==> src/rtl/reg_bank_param.sv <==
// reg_bank_param
// Parametrised integer register file for the pipelined core.
//   - NRD combinational read ports, register 0 reads as zero
//   - one write port, optional same-cycle write-to-read bypass
//   - per-register pending scoreboard (set on issue, cleared on writeback)
//   - software clear that sweeps registers 1..NREGS-1, one per cycle
//
// Ports
//   clk        rising-edge clock
//   rst        asynchronous active-high reset
//   we/wa/wd   write enable, address, data
//   ra         NRD packed read addresses, port i at [i*AW +: AW]
//   rd         NRD packed read data, port i at [i*XLEN +: XLEN]
//   iss_valid  mark iss_rd pending
//   iss_rd     destination register of the issued instruction
//   pend       pending bit per register (bit 0 always 0)
//   clr_req    single-cycle clear request
//   clr_busy   high while the sweep runs
//
// state  | meaning
// IDLE   | normal operation, writes and issues accepted
// SWEEP  | clearing register r_cnt this cycle, writes/issues dropped
module reg_bank_param #(
    parameter int XLEN   = 32,
    parameter int NREGS  = 32,
    parameter int NRD    = 2,
    parameter int BYPASS = 0,
    localparam int AW    = $clog2(NREGS)
) (
    input  logic                clk,
    input  logic                rst,
    input  logic                we,
    input  logic [AW-1:0]       wa,
    input  logic [XLEN-1:0]     wd,
    input  logic [NRD*AW-1:0]   ra,
    output logic [NRD*XLEN-1:0] rd,
    input  logic                iss_valid,
    input  logic [AW-1:0]       iss_rd,
    output logic [NREGS-1:0]    pend,
    input  logic                clr_req,
    output logic                clr_busy
);

    typedef enum logic {S_IDLE, S_SWEEP} state_t;

    state_t           r_state;
    state_t           w_state_nxt;
    logic [AW-1:0]    r_cnt;
    logic [AW-1:0]    w_cnt_nxt;
    logic             w_sweep_clr;
    logic [XLEN-1:0]  r_regs [NREGS];
    logic [NREGS-1:0] r_pend;
    logic [NREGS-1:0] w_pend_nxt;
    logic             w_wr_ok;
    logic             w_iss_ok;

    // Register 0 and addresses beyond NREGS (non power-of-two depth) are not storage.
    function automatic logic f_valid_addr(input logic [AW-1:0] a);
        return (a != '0) && (32'(a) < 32'(NREGS));
    endfunction

    assign clr_busy = (r_state == S_SWEEP);
    assign w_wr_ok  = we && f_valid_addr(wa) && !clr_busy;
    assign w_iss_ok = iss_valid && f_valid_addr(iss_rd) && !clr_busy;
    assign pend     = r_pend;

    always_ff @(posedge clk or posedge rst) begin
        if (rst) begin
            r_state <= S_IDLE;
            r_cnt   <= '0;
        end else begin
            r_state <= w_state_nxt;
            r_cnt   <= w_cnt_nxt;
        end
    end

    always_comb begin
        w_state_nxt = r_state;
        w_cnt_nxt   = r_cnt;
        w_sweep_clr = 1'b0;
        case (r_state)
            S_IDLE: begin
                if (clr_req) begin
                    w_state_nxt = S_SWEEP;
                    w_cnt_nxt   = AW'(1);
                end
            end
            S_SWEEP: begin
                w_sweep_clr = 1'b1;
                w_cnt_nxt   = r_cnt + 1'b1;
                if (r_cnt == AW'(NREGS - 1)) begin
                    w_state_nxt = S_IDLE;
                    w_cnt_nxt   = '0;
                end
            end
            default: begin
                w_state_nxt = S_IDLE;
                w_cnt_nxt   = '0;
            end
        endcase
    end

    // Clear is applied before set so a same-cycle issue to the written register wins.
    always_comb begin
        w_pend_nxt = r_pend;
        if (w_sweep_clr) w_pend_nxt[r_cnt] = 1'b0;
        if (w_wr_ok)     w_pend_nxt[wa]    = 1'b0;
        if (w_iss_ok)    w_pend_nxt[iss_rd] = 1'b1;
        w_pend_nxt[0] = 1'b0;
    end

    always_ff @(posedge clk or posedge rst) begin
        if (rst) begin
            r_pend <= '0;
        end else begin
            r_pend <= w_pend_nxt;
        end
    end

    // Writes are blocked while sweeping, so the two updates never target the same cycle.
    always_ff @(posedge clk or posedge rst) begin
        if (rst) begin
            for (int i = 0; i < NREGS; i++) begin
                r_regs[i] <= '0;
            end
        end else begin
            if (w_wr_ok)     r_regs[wa]    <= wd;
            if (w_sweep_clr) r_regs[r_cnt] <= '0;
        end
    end

    always_comb begin
        rd = '0;
        for (int i = 0; i < NRD; i++) begin
            if (f_valid_addr(ra[i*AW +: AW])) begin
                if ((BYPASS != 0) && w_wr_ok && (ra[i*AW +: AW] == wa)) begin
                    rd[i*XLEN +: XLEN] = wd;
                end else begin
                    rd[i*XLEN +: XLEN] = r_regs[ra[i*AW +: AW]];
                end
            end
        end
    end

endmodule

==> config.mk <==
export PLATFORM = ihp-sg13g2
export DESIGN_NAME = reg_bank_param
export DESIGN_NICKNAME = d
export VERILOG_FILES = /design/src/rtl/reg_bank_param.sv
export SDC_FILE = /design/constraint.sdc
export NUM_CORES = 2
export LEC_CHECK = 0
export BUFFER_PORTS_ARGS = -buffer_cell sg13g2_buf_2
export CAP_MARGIN = 20
export CORE_MARGIN = 20
export CORE_UTILIZATION = 45
export CTS_BUF_LIST = sg13g2_buf_2
export CTS_CLUSTER_DIAMETER = 200
export DETAILED_ROUTE_END_ITERATION = 12
export PLACE_DENSITY = 0.62
export SETUP_SLACK_MARGIN = 0.15
export SYNTH_ARGS = -nofsm -noshare
export SYNTH_HDL_FRONTEND = slang
export SYNTH_SLANG_ARGS = --single-unit
==> constraint.sdc <==
create_clock -name clk -period 20.1 [get_ports clk]
set_input_delay 0 -clock clk [delete_from_list [all_inputs] [get_ports clk]]
set_output_delay 0 -clock clk [all_outputs]
set_load 0.01 [all_outputs]
==> reports/results.md <==
| Quantity | Reported | Unit |
|:---|:---|:---|
| DP Cell Count | 6735 | - |
| Number of setup buffers added after CTS | 0 | - |
| Number of nets at the end of the flow | 7107 | - |
| Max-fanout violation count | 1 | - |
| Netlist Area Pre-Place | 118000 | um2 |
| Category of cells accounting for the largest share of critical-path delay | buffers and inverters | - |
| Antenna violation net count after detailed routing | 0 | - |
| Worst setup SP type | input port | - |
| Placer's final routability congestion estimate | 0.554 | - |
| Critical Path RT | 20.10 | ns |
| Post-synthesis sequential element count | 1061 | - |
| Slew @ Worst Pin | 0.964 | ns |
| Dominant cell by count in the synthesized netlist | nand2_1 | - |
| Residual DRC count | 0 | - |
| Highest ir drop seen on vdd | 1160 | uV |
| Sink count of the clock tree | 1061 | - |
| Crit path buf inv count | 8 | - |
| Total I/O pin count | 154 | - |
| Die Width | 553 | um |
| Routed via count | 53800 | - |
| Most common flop cell mapped by yosys | dfrbpq_1 | - |
| Die area | 306000 | um2 |
| Dominant combinational cell family by area after synthesis | multiplexers | - |
| Path class of the lowest-slack min-delay path | input port to register | - |
| Number of cells produced by synthesis | 6331 | - |
| Final number of max-transition violations | 0 | - |
| Endpoints failing setup | 0 | - |
| Share of cells above drive strength 1 | 8.49 | % |
| FF+latch area | 52000 | um2 |
| Critical Path AT | 3.39 | ns |
| Reported leakage power | 9320 | nW |
| Hold violation count in the final report | 0 | - |
| Cells along the critical path | buf_2 -> buf_1 -> buf_1 -> buf_1 -> buf_1 -> buf_1 -> buf_1 -> mux4_1 -> mux2_1 -> o21ai_1 -> a221oi_1 -> buf_2 | - |
| # fillers | 15100 | - |
| Sw Ratio | 21.6 | % |
| Cell at the root of the clock tree | buf_2 | - |
| Clock tree skew after final layout | 0.0812 | ns |
| Simple logic cell fraction of the synthesized area | 17.1 | % |
| Crit Path Category | input port to primary output | - |
| Height of the chip | 553 | um |
| Sum of internal, switching and leakage power | 4.53 | mW |
| Largest cells by area after synthesis | dfrbpq_1 (44%), mux4_1 (14%), nand2_1 (12%), a21oi_1 (6.9%), buf_8 (4.2%) | - |
| Post-route non-filler standard cell count | 7059 | - |
| Final setup slack of the worst path | 16.71 | ns |
| Cells resized by post-CTS repair | 0 | - |
| Number of violations reported at the end of detailed-routing iteration 0 | 4207 | - |
| Fmax | 295 | MHz |
| Hold Worst Slack | 0.174 | ns |
| Number of H-tree branching levels | 5 | - |
| Number of iterations in the first detailed-routing pass | 5 | - |
| Category of the worst setup path capture point | primary output | - |
| Total negative slack | 0 | ns |
| Via count of the first global-routing pass | 53400 | - |
| Count of warnings emitted by yosys | 1 | - |
| Int Pwr | 3.54 | mW |
| Synth top area share | 43.9 | % |
| Pwr per Cell Area | 38.3 | nW/um2 |
| Max capacitance violation total | 0 | - |
| Total clock buffers created by CTS | 182 | - |
| Total GRT Usage | 13.1 | % |
| Mux cell area share after synthesis | 17.4 | % |
| Power share of the combinational group | 15.0 | % |
| Amount of wire on Metal4 after detailed routing | 20400 | um |
| Highest net fanout along the worst path | 8 | - |
| Outcome | complete, but fails checks | - |
| Setup repair after global routing missed its margin | false | - |
| Clock insertion delay at the later pin of the skew report | 0.92 | ns |
| Flop pwr share | 69.5 | % |
| Area used by multi-input combinational logic | 53500 | um2 |
| Post-route minimum period | 3.39 | ns |
| Avg WL per Cell | 45.3 | um |
| Final period util | 16.9 | % |
| Slowest cell delay on critical path | 0.43 | ns |
| First-pass GRT wire length | 455000 | um |
| Unique masters post-synth | 38 | - |
| GRT overflow | 0 | - |
| Leading area contributor after synthesis | dfrbpq_1 | - |
| Cell with the biggest individual delay on the critical path | buf_1 | - |
| Initial antenna violation count | 4 | - |
| Core region area | 259000 | um2 |
| CP most frequent cell | buf_1 | - |
| Synth-to-Final Area Change | -0.0748 | % |
| DRT Wirelength | 320000 | um |
| Xor and xnor area share after synthesis | 0.0368 | % |
| Starting density of the core | 45.6 | % |
| Switching power | 0.980 | mW |
| Synth Net Count | 6388 | - |
| Power share of the clock group | 15.5 | % |
| Violations in the final reports | fanout limit | - |
| Complex-gate fraction of the synthesized area | 10.7 | % |
| CTS tree | done | - |
| Metal2 wire length | 147000 | um |
| Most numerous cell types in the synthesized netlist | nand2_1 (1976), dfrbpq_1 (1061), a21oi_1 (899) | - |
| Maximum number of pins on one net before global-route repair | 17 | - |
| Average cell area after synthesis | 18.7 | um2 |
| Metal3 wire len | 151000 | um |
| Number of vias per cell after detailed routing | 7.61 | - |
| Buffers on Ports | 152 | - |
| Well Taps | 0 | - |
| Relative slew slack | 61.5 | % |
| Clock Pin Slew Worst Setup and Hold Paths | 0.10 | ns |
| Place WS | 16.81 | ns |
| Max Buffers Root-to-Sink | 4 | - |
| # rows | 134 | - |
| Portion of the post-synthesis area used by sequential elements | 43.9 | % |
| Cts-stage hold buffer count | 119 | - |
| Post-DP HPWL | 251000 | um |
## metal layers
layer / GRT usage [%] / part of all wire (%) / vias up
Metal4: 1.16 / 6.4 / 65
Metal3: 22.4 / 47 / 2368
Metal1: - / - / 24600
Metal5: 0.183 / 0.65 / -
Metal2: 29.3 / 46 / 26700
## cells in the final DEF (no fill, tap or decap), drive strengths merged, types with 8 or more instances in the layout
cell type,instances
nand2,2087
buf,1363
dfrbpq,1061
a21oi,999
mux4,423
mux2,248
dlygate4sd3,131
a22oi,97
o21ai,97
nor2,91
nand3,89
a221oi,70
nand3b,61
nand4,54
nor2b,48
nand2b,41
and3,29
nor3,20
inv,9
or2,8
## worst paths after layout
kind                              start  depth (start not counted)  slack [ns]           end
setup / recovery                  ra[2]                         12       16.71        rd[10]
hold / removal                    wa[0]                          7        0.17   r_regs[957]
setup reg to reg               clr_busy                         12       17.03   r_regs[723]
hold reg to reg            r_regs[1002]                          1        0.31  r_regs[1002]
max in group asynchronous           rst                         13       17.47   r_regs[946]
min in group asynchronous           rst                          5        0.36   r_regs[248]
## metrics by stage
step / area [um2] / utilization (%)
detailed placement: 114000 / 44.1
global route: 118000 / 45.6
floorplan: 118000 / -
global placement: 114000 / 44.1
CTS: 118000 / 45.5
finish: 118000 / 45.6
## layout make-up
type                            instances  share of cell area (%)
Multi-Input combinational cell       4489                    45.3
Sequential cell                      1061                    44.0
Timing Repair Buffer                 1307                    9.26
Clock buffer                          187                    1.43
Inverter                                8                  0.0414
Antenna cell                            5                  0.0230
Clock inverter                          1                 0.00921
Tie cell                                1                 0.00614
## tightest hold or removal path: cells and delay by family
family	cells	cell delay [ns]
AOI/OAI and AO/OA	1	0.07
buffers and inverters	2	0.53
and+or+nand+nor	4	0.42
## power groups by stage
stage | sequential, mW | combinational (mW) | clock (mW)
2_1_floorplan | 3.35 | 0.511 | 0
3_3_place_gp | 3.22 | 0.643 | 0
3_5_place_dp | 3.22 | 0.651 | 0
4_1_cts | 3.14 | 0.670 | 0.676
5_1_grt | 3.15 | 0.724 | 0.756
6_report | 3.14 | 0.680 | 0.702
## registers in the layout (all words and copies together), names as in the netlist
signal    flops
r_regs     1024
r_cnt         5
pend         31
clr_busy      1
## cells by family after synthesis
kind of cell           after synthesis
buffers and inverters              780
flip-flops                        1061
AND/OR/NAND/NOR                   2545
AO/OA/AOI/OAI                     1270
XOR/XNOR                             3
other                                1
multiplexers                       671
No activity file was read; power rests on OpenSTA's default activity.
